$ cat src/rtl/fetch_unit.sv
`default_nettype none
// ============================================================================
//  Module   : fetch_unit
//  Purpose  : Instruction-fetch stage. Holds the program counter, issues
//             in-order word fetches to instruction memory over a ready/valid
//             handshake with variable latency, buffers the returned words
//             together with their PC, and hands them to decode through a
//             valid/ready interface. A redirect flushes the buffer, restarts
//             fetching at the new address and discards every response that
//             is still in flight.
//
//  Ports    :
//    clk           in   1   clock, rising edge
//    rst           in   1   asynchronous reset, active low
//    imemReq       out  1   fetch request valid
//    imemAddr      out  32  fetch word address (bits [1:0] always 0)
//    imemReady     in   1   memory accepts the request this cycle
//    imemValid     in   1   response word valid (returned in request order)
//    imemData      in   32  response instruction word
//    redirect      in   1   one-cycle pulse: restart fetch at redirectPc
//    redirectPc    in   32  new fetch address (bits [1:0] ignored)
//    instr         out  32  instruction word to decode
//    instrPc       out  32  address of instr
//    instrPcPlus4  out  32  instrPc + 4 (mod 2^32)
//    instrValid    out  1   instr / instrPc valid
//    instrReady    in   1   decode accepts instr this cycle
//
//  Revision : 1.0  initial release
// ============================================================================
module fetch_unit #(
   parameter logic [31:0] RESET_PC  = 32'h0000_0000,
   parameter int          BUF_DEPTH = 2
) (
   input  logic        clk,
   input  logic        rst,
   output logic        imemReq,
   output logic [31:0] imemAddr,
   input  logic        imemReady,
   input  logic        imemValid,
   input  logic [31:0] imemData,
   input  logic        redirect,
   input  logic [31:0] redirectPc,
   output logic [31:0] instr,
   output logic [31:0] instrPc,
   output logic [31:0] instrPcPlus4,
   output logic        instrValid,
   input  logic        instrReady
);

   // BUF_DEPTH is a power of two, so the pointers wrap naturally.
   localparam int               PTR_W     = $clog2(BUF_DEPTH);
   localparam int               CNT_W     = $clog2(BUF_DEPTH + 1);
   localparam int               SUM_W     = CNT_W + 1;
   localparam logic [SUM_W-1:0] DEPTH_SUM = SUM_W'(BUF_DEPTH);
   localparam logic [PTR_W-1:0] PTR_ONE   = PTR_W'(1);
   localparam logic [CNT_W-1:0] CNT_ONE   = CNT_W'(1);

   // -------------------------------------------------------------------------
   // State
   // -------------------------------------------------------------------------
   logic [31:0]      pc_q, pc_d;

   // Instruction buffer: returned words paired with their fetch address.
   logic [31:0]      buf_word_q [BUF_DEPTH];
   logic [31:0]      buf_pc_q   [BUF_DEPTH];
   logic [PTR_W-1:0] buf_rd_q, buf_rd_d;
   logic [PTR_W-1:0] buf_wr_q, buf_wr_d;
   logic [CNT_W-1:0] count_q, count_d;

   // Addresses of accepted-but-not-returned requests, oldest first.
   logic [31:0]      pcq_q [BUF_DEPTH];
   logic [PTR_W-1:0] pcq_rd_q, pcq_rd_d;
   logic [PTR_W-1:0] pcq_wr_q, pcq_wr_d;

   logic [CNT_W-1:0] inflight_q, inflight_d;
   logic [CNT_W-1:0] drop_q, drop_d;

   // -------------------------------------------------------------------------
   // Handshake decode
   // -------------------------------------------------------------------------
   logic             w_pop;
   logic             w_accept;
   logic             w_resp;
   logic             w_drop_old;
   logic             w_push;
   logic [SUM_W-1:0] w_credit_used;
   logic             w_unused;

   // The low address bits of a redirect target are forced to zero.
   assign w_unused = ^redirectPc[1:0];

   assign instrValid = (count_q != '0);
   assign w_pop      = instrValid && instrReady;

   // Credits in use: buffered entries plus outstanding requests. The entry
   // being handed to decode this cycle is already free for a response that
   // can arrive no earlier than next cycle; counting it as free is what
   // allows one instruction per cycle with a single-cycle memory.
   assign w_credit_used = {1'b0, count_q} - {{CNT_W{1'b0}}, w_pop}
                        + {1'b0, inflight_q};

   assign imemReq  = rst && !redirect && (w_credit_used < DEPTH_SUM);
   assign imemAddr = pc_q;
   assign w_accept = imemReq && imemReady;

   // A response with nothing outstanding is a protocol error and is ignored.
   assign w_resp     = imemValid && (inflight_q != '0);
   assign w_drop_old = w_resp && (drop_q != '0);
   // A response coinciding with a redirect belongs to the old stream.
   assign w_push     = w_resp && !w_drop_old && !redirect;

   assign instr        = buf_word_q[buf_rd_q];
   assign instrPc      = buf_pc_q[buf_rd_q];
   assign instrPcPlus4 = instrPc + 32'd4;

   // -------------------------------------------------------------------------
   // Next-state logic
   // -------------------------------------------------------------------------
   always_comb begin
      pc_d       = pc_q;
      buf_rd_d   = buf_rd_q;
      buf_wr_d   = buf_wr_q;
      count_d    = count_q;
      pcq_rd_d   = pcq_rd_q;
      pcq_wr_d   = pcq_wr_q;
      inflight_d = inflight_q;
      drop_d     = drop_q;

      if (w_accept) begin
         pc_d     = pc_q + 32'd4;
         pcq_wr_d = pcq_wr_q + PTR_ONE;
      end

      if (w_resp) begin
         pcq_rd_d = pcq_rd_q + PTR_ONE;
      end

      case ({w_accept, w_resp})
         2'b10:   inflight_d = inflight_q + CNT_ONE;
         2'b01:   inflight_d = inflight_q - CNT_ONE;
         default: inflight_d = inflight_q;
      endcase

      if (w_push) begin
         buf_wr_d = buf_wr_q + PTR_ONE;
      end

      if (w_pop) begin
         buf_rd_d = buf_rd_q + PTR_ONE;
      end

      case ({w_push, w_pop})
         2'b10:   count_d = count_q + CNT_ONE;
         2'b01:   count_d = count_q - CNT_ONE;
         default: count_d = count_q;
      endcase

      if (w_drop_old) begin
         drop_d = drop_q - CNT_ONE;
      end

      // Redirect: empty the buffer (no push happens this cycle, so the write
      // pointer is already final) and mark every still-outstanding request
      // as stale. No request is issued this cycle, so pc is free to reload.
      if (redirect) begin
         pc_d     = {redirectPc[31:2], 2'b00};
         buf_rd_d = buf_wr_q;
         count_d  = '0;
         drop_d   = inflight_d;
      end
   end

   // -------------------------------------------------------------------------
   // Registers
   // -------------------------------------------------------------------------
   always_ff @(posedge clk or negedge rst) begin
      if (!rst) begin
         pc_q       <= RESET_PC;
         buf_rd_q   <= '0;
         buf_wr_q   <= '0;
         count_q    <= '0;
         pcq_rd_q   <= '0;
         pcq_wr_q   <= '0;
         inflight_q <= '0;
         drop_q     <= '0;
      end else begin
         pc_q       <= pc_d;
         buf_rd_q   <= buf_rd_d;
         buf_wr_q   <= buf_wr_d;
         count_q    <= count_d;
         pcq_rd_q   <= pcq_rd_d;
         pcq_wr_q   <= pcq_wr_d;
         inflight_q <= inflight_d;
         drop_q     <= drop_d;
      end
   end

   // Storage is cleared on reset so instr / instrPc read as zero afterwards.
   always_ff @(posedge clk or negedge rst) begin
      if (!rst) begin
         for (int i = 0; i < BUF_DEPTH; i++) begin
            buf_word_q[i] <= '0;
            buf_pc_q[i]   <= '0;
            pcq_q[i]      <= '0;
         end
      end else begin
         if (w_accept) begin
            pcq_q[pcq_wr_q] <= pc_q;
         end
         if (w_push) begin
            buf_word_q[buf_wr_q] <= imemData;
            buf_pc_q[buf_wr_q]   <= pcq_q[pcq_rd_q];
         end
      end
   end

endmodule
`default_nettype wire

$ cat config.mk
export PLATFORM = ihp-sg13g2
export DESIGN_NAME = fetch_unit
export DESIGN_NICKNAME = d
export VERILOG_FILES = /design/src/rtl/fetch_unit.sv
export SDC_FILE = /design/constraint.sdc
export NUM_CORES = 1
export LEC_CHECK = 0
export BUFFER_PORTS_ARGS = -buffer_cell sg13g2_buf_2
export CORE_MARGIN = 17
export CORE_UTILIZATION = 35
export DETAILED_ROUTE_END_ITERATION = 10
export MAX_ROUTING_LAYER = Metal4
export RECOVER_POWER = 100
export SETUP_SLACK_MARGIN = 0.1
export SYNTH_ARGS = -nofsm -noshare
export SYNTH_HDL_FRONTEND = slang
export SYNTH_SLANG_ARGS = --single-unit
$ cat constraint.sdc
create_clock -name clk -period 3.17 [get_ports clk]
set_input_delay 0.1585 -clock clk [delete_from_list [all_inputs] [get_ports clk]]
set_output_delay 0.1585 -clock clk [all_outputs]
set_load 0.05 [all_outputs]
==> results.yml, run 1 <==
setup_path:
  worstSetupStartpoint: "buf_rd_q$_DFFE_PN0P_"
  critical-path-top-delay-family: "simple AND/OR/NAND/NOR gates"
  worstPathCellList: "buf_1, buf_1, nand4_1, o21ai_1, nand4_1, nor4_1, buf_1, nand3_1, xnor2_1, buf_1"
  critical_path_required_ps: 3010
  setup.worst_path.start_class: "register"
  crit_arrival_ps: 2510
  crit_path_top_cell_by_count: "sg13g2_buf_1"
  r2r_cells: 7
  critical_path.slowest_cell: "sg13g2_nand4_1"
  setup.worst_path.end_class: "output pin"
  timing.critical_path.fanout_max: 8
  timing.critical_path.slowest_cell_delay_ps: 340
  cp_num_cells: 10
  critical_path.reg2reg.startpoint: "inflight_q[1]$_DFF_PN0_"
  critical_path_buf_inv_count: 4
  criticalPathCategory: "register to output pin"
layout:
  area_of_combinational_cells_with_multiple_inputs_um2: 8070
  finish.net_count: 1367
  stdcell_area_um2: 23000
  syn2layout_area_growth_pct: 15.3
  finish.cell_count_without_fillers: 1295
  final_layout_size_suffix_gt1_frac: 0.0780
  combined_flip_flop_and_latch_cell_area_um2: 11000
  num_antenna_cells: 0
  nFillCells: 3411
yosys:
  synth.cells.most_frequent: "224 x sg13g2_dfrbpq_1, 174 x sg13g2_mux2_1, 110 x sg13g2_a21oi_1"
  synth_seq_cells: 224
  synth.top_cells.by_area: "sg13g2_dfrbpq_1 55%, sg13g2_mux2_1 16%, sg13g2_a21oi_1 5.0%, sg13g2_nor2_1 2.9%, sg13g2_nand2_1 2.7%"
  yosys.cell_types.count: 35
  count_leader_synth: "sg13g2_dfrbpq_1"
  synthesis.area_per_instance_um2: 19.3
  seq_area_frac_synth: 0.550
  yosys_warnings: 1
  post-synth-top-area-cell: "sg13g2_dfrbpq_1"
  netlist_area_um2: 20000
  synth_largest_type_area_fraction: 0.550
  synth_cells: 1036
  dominantRegCellSynth: "sg13g2_dfrbpq_1"
grt:
  grt_first_pass_wirelength_um: 60000
  gr-usage-metal2: 0.151
  initial_antenna_violation_count: 0
  via_count_of_the_first_global_routing_pass: 8760
  grt_util_all_layers: 0.0935
  globalRoutemetal4Util: 0
  top_usage_layer: "Metal2"
  maximum_number_of_pins_on_one_net_before_global_route_repair: 9
  gr-total-overflow: 0
  grtUsagemetal3: 0.122
floorplan:
  floorplan_die_width_um: 273
  placementRows: 62
  tapcell.inserted: 0
  design.core.area_um2: 55800
  initial_core_utilization: 0.358
  die_height_um: 273
  die_area_um2: 74400
  top_level_ports: 200
power:
  power.share.switching: 0.321
  switch_pwr_mw: 3.88
  ir_worst_vdd_mv: 8.81
  seq_power_share: 0.486
  cellLeakagePower_nw: 2180
  internal_power_mw: 8.20
  powerDensity_nw_per_um2: 525
  clockPowerShare: 0.180
  comb_power_share: 0.334
timing:
  timing_limited_maximum_frequency_mhz: 374
  finalSetupViolations: 0
  totalNegativeSetupSlack_ps: 0
  number_of_max_fanout_violations_in_the_final_report: 0
  timing.final.crit_share: 0.842
  timing.final.max_slew_violations: 0
  fin_crit_ps: 2670
  timing_worst_slew_pin_value_ps: 499
  grt_setup_unrepaired: "false"
  finalHoldViolations: 0
  clock-skew-final_ps: 9.58
  max_slew_margin: 0.801
place:
  gpl.final_weighted_congestion: 0.643
  placedCellCount: 1256
  postPlaceCellArea_um2: 21800
  place.port_buffers: 191
  detailed_place_hpwl_um: 30900
cts:
  cts.root.buffer_cell: "sg13g2_buf_8"
  level_count_of_the_clock_h_tree: 2
  clock_tree_from_tritoncts: "done"
  cts_buffers: 33
  clk_latency_ps: 300
  path_clk_slew_ps: 30
  clock-sinks: 224
  max-clock-path-buffers: 3
route:
  viasPerCell: 6.19
  antenna_left: 0
  detail_route.wirelength_um: 39100
  routed-via-count: 8015
  route.detailed.drc: 0
  drt_first_pass_iters: 4
  detail_route.wl_per_cell_um: 30.2
  drt_iter0_markers: 328
flow_run:
  drv.max_cap_violation_count: 0
hold_path:
  timing.hold.worst.class: "primary input to register"
  hp-start: "redirectPc[7]"
  hold_depth: 3
status:
  status: "finished, final reports clean"
-- worst register-to-register path, delay by kind of cell, from the launching register on --
kind	cells	stage delay [ps]
AOI/OAI and AO/OA	1	200
buffers and inverters	3	730
and+or+nand+nor	2	550
DFF	1	220
muxes	1	220
-- power by group through the flow --
stage	registers (mW)	logic (mW)	clock network (mW)
CTS	5.88	4.30	2.21
global route	5.98	4.37	2.31
detailed placement	5.91	4.27	0
global placement	5.88	4.24	0
finish	5.87	4.03	2.18
floorplan	5.79	3.15	0
-- registers in the layout, indices dropped and copies added (netlist names) --
name / count
pcq_rd_q: 1
count_q: 2
buf_word_q: 64
buf_pc_q: 60
inflight_q: 2
pcq_wr_q: 1
buf_wr_q: 1
buf_rd_q: 1
pcq_q: 60
imemAddr: 30
drop_q: 2
-- routing by layer --
layer	vias to the layer above	wire length, um
Metal1	4249	-
Metal2	3710	19000
Metal3	56	19800
Metal4	0	329
Metal5	-	0
-- metrics by stage --
stage	hold WS (ps)	total power, mW	utilization	setup WS (ps)
floorplan	256	8.94	-	1250
global placement	273	10.1	0.390	970
detailed placement	279	10.2	0.390	917
CTS	0.250	12.4	0.416	575
global route	1.61	12.7	0.412	260
finish	28.3	12.1	0.412	500
-- layout make-up --
type / instances / area share
flip-flops and latches: 224 / 0.477
multi-input cells: 703 / 0.351
repair buffers: 312 / 0.106
clock buffers: 33 / 0.0603
inverters: 17 / 0.00402
tie cells: 6 / 0.00189
-- final timing paths --
path | slack (ps) | end
max | 500 | instrPcPlus4[27]
min | 30 | imemAddr[7]$_DFFE_PN0P_
max reg2reg | 1130 | pcq_q[51]$_DFFE_PN0P_
min reg2reg | 290 | pcq_q[7]$_DFFE_PN0P_
max in group asynchronous | 1640 | buf_word_q[63]$_DFFE_PN0P_
min in group asynchronous | 330 | imemAddr[24]$_DFFE_PN0P_
-- what timing repair did --
action,CTS,global route
setup endpoints to repair,0,0
endpoints found under the hold margin,4,2
setup buffers,0,0
resized for setup,0,0
hold buffers,4,2
-- layout by cell type, fill, tap and decap left out --
| cell type | n |
|---|---|
| sg13g2_and3_1 | 2 |
| sg13g2_nor2b_1 | 42 |
| sg13g2_nand4_1 | 14 |
| sg13g2_and4_1 | 2 |
| sg13g2_o21ai_1 | 55 |
| sg13g2_nor2_1 | 80 |
| sg13g2_or4_1 | 1 |
| sg13g2_nor4_1 | 7 |
| sg13g2_a22oi_1 | 13 |
| sg13g2_tielo | 6 |
| sg13g2_nor3_1 | 11 |
| sg13g2_nand3b_1 | 1 |
| sg13g2_nand2_1 | 75 |
| sg13g2_nand2b_2 | 1 |
| sg13g2_or2_1 | 7 |
| sg13g2_dfrbpq_1 | 224 |
| sg13g2_xor2_1 | 17 |
| sg13g2_or3_1 | 1 |
| sg13g2_dlygate4sd3_1 | 6 |
| sg13g2_and2_1 | 12 |
| sg13g2_a21o_1 | 7 |
| sg13g2_buf_2 | 67 |
| sg13g2_nand2b_1 | 13 |
| sg13g2_xnor2_1 | 30 |
| sg13g2_nand3_1 | 26 |
| sg13g2_buf_8 | 5 |
| sg13g2_buf_1 | 239 |
| sg13g2_a21oi_1 | 110 |
| sg13g2_buf_16 | 28 |
| sg13g2_inv_1 | 17 |
| sg13g2_a221oi_1 | 2 |
| sg13g2_mux2_1 | 174 |
-- cell families (layout without fill, tap and decap cells) --
group / count (synthesis) / in the layout / share of synthesized area
DFF: 224 / 224 / 0.550
AOI/OAI and AO/OA: 187 / 187 / 0.0880
other: 1 / 6 / 0.000364
xor gates and xnor gates: 47 / 47 / 0.0342
muxes: 174 / 174 / 0.158
buffers and inverters: 108 / 362 / 0.0441
and+or+nand+nor: 295 / 295 / 0.125
(Power assumes the default switching activity.)
==> run 2: changes to the inputs <==
- clock period: 3.17 -> 2.5 ns (I/O delays scaled with it)
==> results.yml, run 2 (synthesis results as in run 1) <==
floorplan:
  placementRows: 62
  floorplan_die_width_um: 273
  top_level_ports: 200
  design.core.area_um2: 55800
  die_height_um: 273
  initial_core_utilization: 0.358
  tapcell.inserted: 0
  die_area_um2: 74400
cts:
  cts_buffers: 33
  cts.root.buffer_cell: "sg13g2_buf_8"
  level_count_of_the_clock_h_tree: 2
  path_clk_slew_ps: 30
  clk_latency_ps: 300
  clock-sinks: 224
  clock_tree_from_tritoncts: "done"
  max-clock-path-buffers: 3
grt:
  maximum_number_of_pins_on_one_net_before_global_route_repair: 9
  via_count_of_the_first_global_routing_pass: 8893
  initial_antenna_violation_count: 0
  grt_util_all_layers: 0.0936
  grt_first_pass_wirelength_um: 60200
  gr-total-overflow: 0
setup_path:
  crit_path_end: "instrPcPlus4[29]"
  reg2reg_to: "imemAddr[24]$_DFFE_PN0P_"
  critical_path.reg2reg.startpoint: "imemAddr[3]$_DFFE_PN0P_"
  timing.critical_path.fanout_max: 8
  setup.worst_path.end_class: "output pin"
  r2r_slack_ps: 600
  cp_num_cells: 10
  crit_path_top_cell_by_count: "sg13g2_buf_1"
  critical_path_buf_inv_count: 5
  crit_arrival_ps: 2110
  critical_path_required_ps: 2380
  critical-path-top-delay-family: "buffers and inverters"
  critical_path.slowest_cell: "sg13g2_dfrbpq_1"
  r2r_cells: 6
  setup.worst_path.start_class: "register"
  timing.critical_path.slowest_cell_delay_ps: 230
  worstSetupStartpoint: "buf_rd_q$_DFFE_PN0P_"
  worstPathCellList: "buf_1, buf_1, buf_1, and2_1, a22oi_1, nor4_2, buf_1, nand3_1, nor2b_1, buf_1"
  criticalPathCategory: "register to output pin"
timing:
  finalSetupViolations: 0
  fin_crit_ps: 2230
  totalNegativeSetupSlack_ps: 0
  timing.final.crit_share: 0.892
  timing.final.max_slew_violations: 0
  timing_limited_maximum_frequency_mhz: 448
  setup_slack_ps: 269
  clock-skew-final_ps: 8.05
  finalHoldViolations: 0
  grt_setup_unrepaired: "false"
  timing_worst_slew_pin_value_ps: 448
  number_of_max_fanout_violations_in_the_final_report: 0
  max_slew_margin: 0.821
layout:
  num_antenna_cells: 0
  top_register: "buf_word_q"
  stdcell_area_um2: 23700
  finish.net_count: 1410
  layout.cells.most_common_list: "235 x sg13g2_buf_1, 224 x sg13g2_dfrbpq_1, 174 x sg13g2_mux2_1, 110 x sg13g2_a21oi_1"
  syn2layout_area_growth_pct: 18.6
  leading_cell_type_in_the_layout_fill_and_taps_excluded: "sg13g2_buf_1"
  largest_registers: "buf_word_q: 64 flops, buf_pc_q: 60 flops, pcq_q: 60 flops"
  final_layout_size_suffix_gt1_frac: 0.0874
  max_reg_flops: 64
place:
  place_ws_ps: 479
  gpl.final_weighted_congestion: 0.643
  place.port_buffers: 191
  postPlaceCellArea_um2: 21800
  detailed_place_hpwl_um: 30700
power:
  cellLeakagePower_nw: 2150
  powerDensity_nw_per_um2: 651
  ir_worst_vdd_mv: 7.78
flow_run:
  drv.max_cap_violation_count: 0
route:
  wl_metal3_um: 19900
  viasPerCell: 6.08
  metal4_wirelength_um: 414
  detail_route.wl_per_cell_um: 29.4
  route.detailed.drc: 0
  detail_route.wirelength_um: 39400
  antenna_left: 0
  routed-via-count: 8134
  drt_iter0_markers: 267
  drt_first_pass_iters: 4
  drt-metal2-wl_um: 19000
status:
  status: "finished, final reports clean"
hold_path:
  timing.hold.worst.class: "primary input to register"
[run 2: how the worst min path moves through the flow]
stage | startpoint | end | slack, ps | cells past startpoint
2_1_floorplan | rst | buf_pc_q[10]$_DFFE_PN0P_ | 220 | 0
3_3_place_gp | pcq_q[7]$_DFFE_PN0P_ | pcq_q[7]$_DFFE_PN0P_ | 270 | 2
4_1_cts | imemData[9] | buf_word_q[41]$_DFFE_PN0P_ | 0.4 | 2
5_1_grt | imemData[27] | buf_word_q[27]$_DFFE_PN0P_ | 0.2 | 2
6_report | redirectPc[26] | imemAddr[26]$_DFFE_PN0P_ | 30 | 3
3_5_place_dp | pcq_q[7]$_DFFE_PN0P_ | pcq_q[7]$_DFFE_PN0P_ | 280 | 2
[run 2: area by class of cell]
cell class / instances / area (um^2)
Clock buffer: 33 / 1390
Fill cell: 3354 / 32100
Inverter: 17 / 92.5
Multi-Input combinational cell: 703 / 8080
Sequential cell: 224 / 11000
Tie cell: 6 / 43.5
Timing Repair Buffer: 355 / 3090
[run 2: repair_timing]
item,in CTS,in global routing
hold endpoints to repair,44,6
setup buffers,0,3
hold buffers,33,6
resized for setup,0,4
endpoints found under the setup margin,0,11
[run 2: layer usage]
metal	vias to the layer above	GRT usage	part of all wire
Metal5	-	-	0
Metal2	3735	0.150	0.48
Metal4	0	0	0.011
Metal1	4322	-	-
Metal3	77	0.124	0.51
[run 2: power by group]
part           switching [mW]  total [mW]  internal [mW]
Combinational            3.37        5.20           1.83
Clock                   0.988        2.75           1.76
Sequential              0.584        7.45           6.86
[run 2: metrics by stage]
stage,total power [mW],instances,util,hold slack [ps]
6_report,15.4,1338,0.424,32.8
3_5_place_dp,12.9,1263,0.391,277
4_1_cts,15.8,1329,0.426,0.352
2_1_floorplan,11.3,1041,-,222
5_1_grt,16.1,1338,0.424,0.188
3_3_place_gp,12.8,1263,0.391,274
[run 2: worst register-to-register path, stage delays in order, from the launching register on]
cell and delay, ps:
sg13g2_dfrbpq_1 270, sg13g2_nand4_1 310, sg13g2_nor2_1 170, sg13g2_nand4_1 350, sg13g2_nor3_1 470, sg13g2_a22oi_1 140, sg13g2_nand2_1 70
==> run 3: changes to the inputs <==
- CORE_UTILIZATION: 35 -> 57
- PLACE_DENSITY: unset -> 0.83
- TNS_END_PERCENT: unset -> 100
==> results.yml, run 3 (synthesis results as in run 1) <==
floorplan:
  tapcell.inserted: 0
  die_area_um2: 48900
  die_height_um: 221
  design.core.area_um2: 33900
  top_level_ports: 200
  floorplan_die_width_um: 221
  placementRows: 48
  initial_core_utilization: 0.589
route:
  drt_first_pass_iters: 4
  antenna_left: 0
  route.detailed.drc: 0
  metal4_wirelength_um: 595
  detail_route.wl_per_cell_um: 27.8
  wl_metal3_um: 17600
  viasPerCell: 6.08
  routed-via-count: 8039
  drt-metal2-wl_um: 18500
  detail_route.wirelength_um: 36700
  drt_iter0_markers: 377
timing:
  number_of_max_fanout_violations_in_the_final_report: 0
  finalHoldViolations: 0
  finalSetupViolations: 0
  grt_setup_unrepaired: "false"
  max_slew_margin: 0.827
  clock-skew-final_ps: 8.59
  timing.final.crit_share: 0.914
  fin_crit_ps: 2290
  timing_worst_slew_pin_value_ps: 433
  final.hold.worst_slack_ps: 23.9
  totalNegativeSetupSlack_ps: 0
  timing.final.max_slew_violations: 0
  timing_limited_maximum_frequency_mhz: 438
flow_run:
  drv.max_cap_violation_count: 0
status:
  status: "finished, final reports clean"
hold_path:
  hp-start: "imemData[5]"
  timing.hold.worst.class: "primary input to register"
  hold_depth: 2
  min_to: "buf_word_q[5]$_DFFE_PN0P_"
setup_path:
  critical_path_required_ps: 2380
  setup.worst_path.end_class: "output pin"
  timing.critical_path.fanout_max: 8
  r2r_cells: 6
  crit_arrival_ps: 2160
  reg2reg_to: "imemAddr[31]$_DFFE_PN0P_"
  r2r_slack_ps: 550
  criticalPathCategory: "register to output pin"
  setup.worst_path.start_class: "register"
  critical_path.reg2reg.startpoint: "imemAddr[2]$_DFFE_PN0P_"
cts:
  level_count_of_the_clock_h_tree: 2
  path_clk_slew_ps: 30
  clk_latency_ps: 300
  cts_buffers: 33
  max-clock-path-buffers: 3
  cts.root.buffer_cell: "sg13g2_buf_8"
  clock-sinks: 224
  clock_tree_from_tritoncts: "done"
layout:
  finish.net_count: 1394
  syn2layout_area_growth_pct: 17.3
  num_antenna_cells: 0
  top_register: "buf_word_q"
  largest_registers: "buf_word_q: 64 flops, buf_pc_q: 60 flops, pcq_q: 60 flops"
  final_layout_size_suffix_gt1_frac: 0.0915
  layout.cells.most_common_list: "235 x sg13g2_buf_1, 223 x sg13g2_dfrbpq_1, 173 x sg13g2_mux2_1, 110 x sg13g2_a21oi_1, 79 x sg13g2_nor2_1"
  nFillCells: 1530
  leading_cell_type_in_the_layout_fill_and_taps_excluded: "sg13g2_buf_1"
  max_reg_flops: 64
power:
  switch_pwr_mw: 4.91
  cellLeakagePower_nw: 821
  clockPowerShare: 0.177
  power.share.switching: 0.319
  ir_worst_vdd_mv: 13.8
  seq_power_share: 0.487
  internal_power_mw: 10.5
  powerDensity_nw_per_um2: 656
  comb_power_share: 0.336
grt:
  via_count_of_the_first_global_routing_pass: 8471
  gr-total-overflow: 0
  grt_first_pass_wirelength_um: 57000
  maximum_number_of_pins_on_one_net_before_global_route_repair: 9
  grt_util_all_layers: 0.135
  initial_antenna_violation_count: 0
place:
  place.port_buffers: 191
  gpl.final_weighted_congestion: 0.690
  detailed_place_hpwl_um: 28200
-- run 3: metrics by stage --
step | cells | worst slack, ps | total power, mW | area, um^2 | util
floorplan | 1041 | 618 | 11.3 | 20000 | -
global placement | 1261 | 454 | 12.7 | 21800 | 0.644
detailed placement | 1261 | 353 | 12.9 | 21800 | 0.644
CTS | 1310 | 141 | 15.6 | 23500 | 0.693
global route | 1322 | 67.4 | 16.0 | 23400 | 0.691
finish | 1322 | 215 | 15.4 | 23400 | 0.691
-- run 3: worst max-delay path by stage --
stage                               startpoint               end  slack [ps]  depth (start not counted)
after detailed placement  buf_rd_q$_DFFE_PN0P_  instrPcPlus4[31]         350                         12
final                     buf_rd_q$_DFFE_PN0P_  instrPcPlus4[31]         210                         12
after CTS                 buf_rd_q$_DFFE_PN0P_  instrPcPlus4[31]         140                         12
after global placement    buf_rd_q$_DFFE_PN0P_  instrPcPlus4[31]         450                          9
after global routing      buf_rd_q$_DFFE_PN0P_  instrPcPlus4[31]          70                         12
after floorplan           buf_rd_q$_DFFE_PN0P_  instrPcPlus4[31]         620                         10
-- run 3: layout make-up --
cell class	instances	area, um^2	area share
Tie cell	6	43.5	0.00186
Timing Repair Buffer	339	2830	0.121
Sequential cell	224	11000	0.469
Inverter	17	92.5	0.00395
Multi-Input combinational cell	703	8080	0.345
Clock buffer	33	1390	0.0593
-- run 3: metal layers --
metal   track usage  part of all wire
Metal4      0.00116             0.016
Metal3        0.167              0.48
Metal2        0.227              0.50
Metal5            -                 0
-- run 3: timing repair --
action	in CTS	in global routing
gates resized for setup	2	7
endpoints found under the setup margin	4	12
gates cloned	0	0
pin swaps	0	3
setup buffers	0	7
hold endpoints to repair	16	6
hold buffers	16	5
-- run 3: critical path: stages (launching register included) --
cell and delay [ps]:
sg13g2_dfrbpq_2 260, sg13g2_buf_1 190, sg13g2_buf_1 140, sg13g2_buf_2 130, sg13g2_buf_2 120, sg13g2_buf_4 120, sg13g2_mux2_1 150, sg13g2_nand2_1 70
sg13g2_nor2_1 100, sg13g2_and2_1 150, sg13g2_nand4_1 150, sg13g2_xnor2_1 130, sg13g2_buf_4 160
-- run 3: power by group through the flow --
stage	combinational (mW)	clock, mW	sequential (mW)
floorplan	3.99	0	7.34
global placement	5.25	0	7.45
detailed placement	5.34	0	7.51
CTS	5.40	2.75	7.49
global route	5.53	2.87	7.61
finish	5.16	2.73	7.48
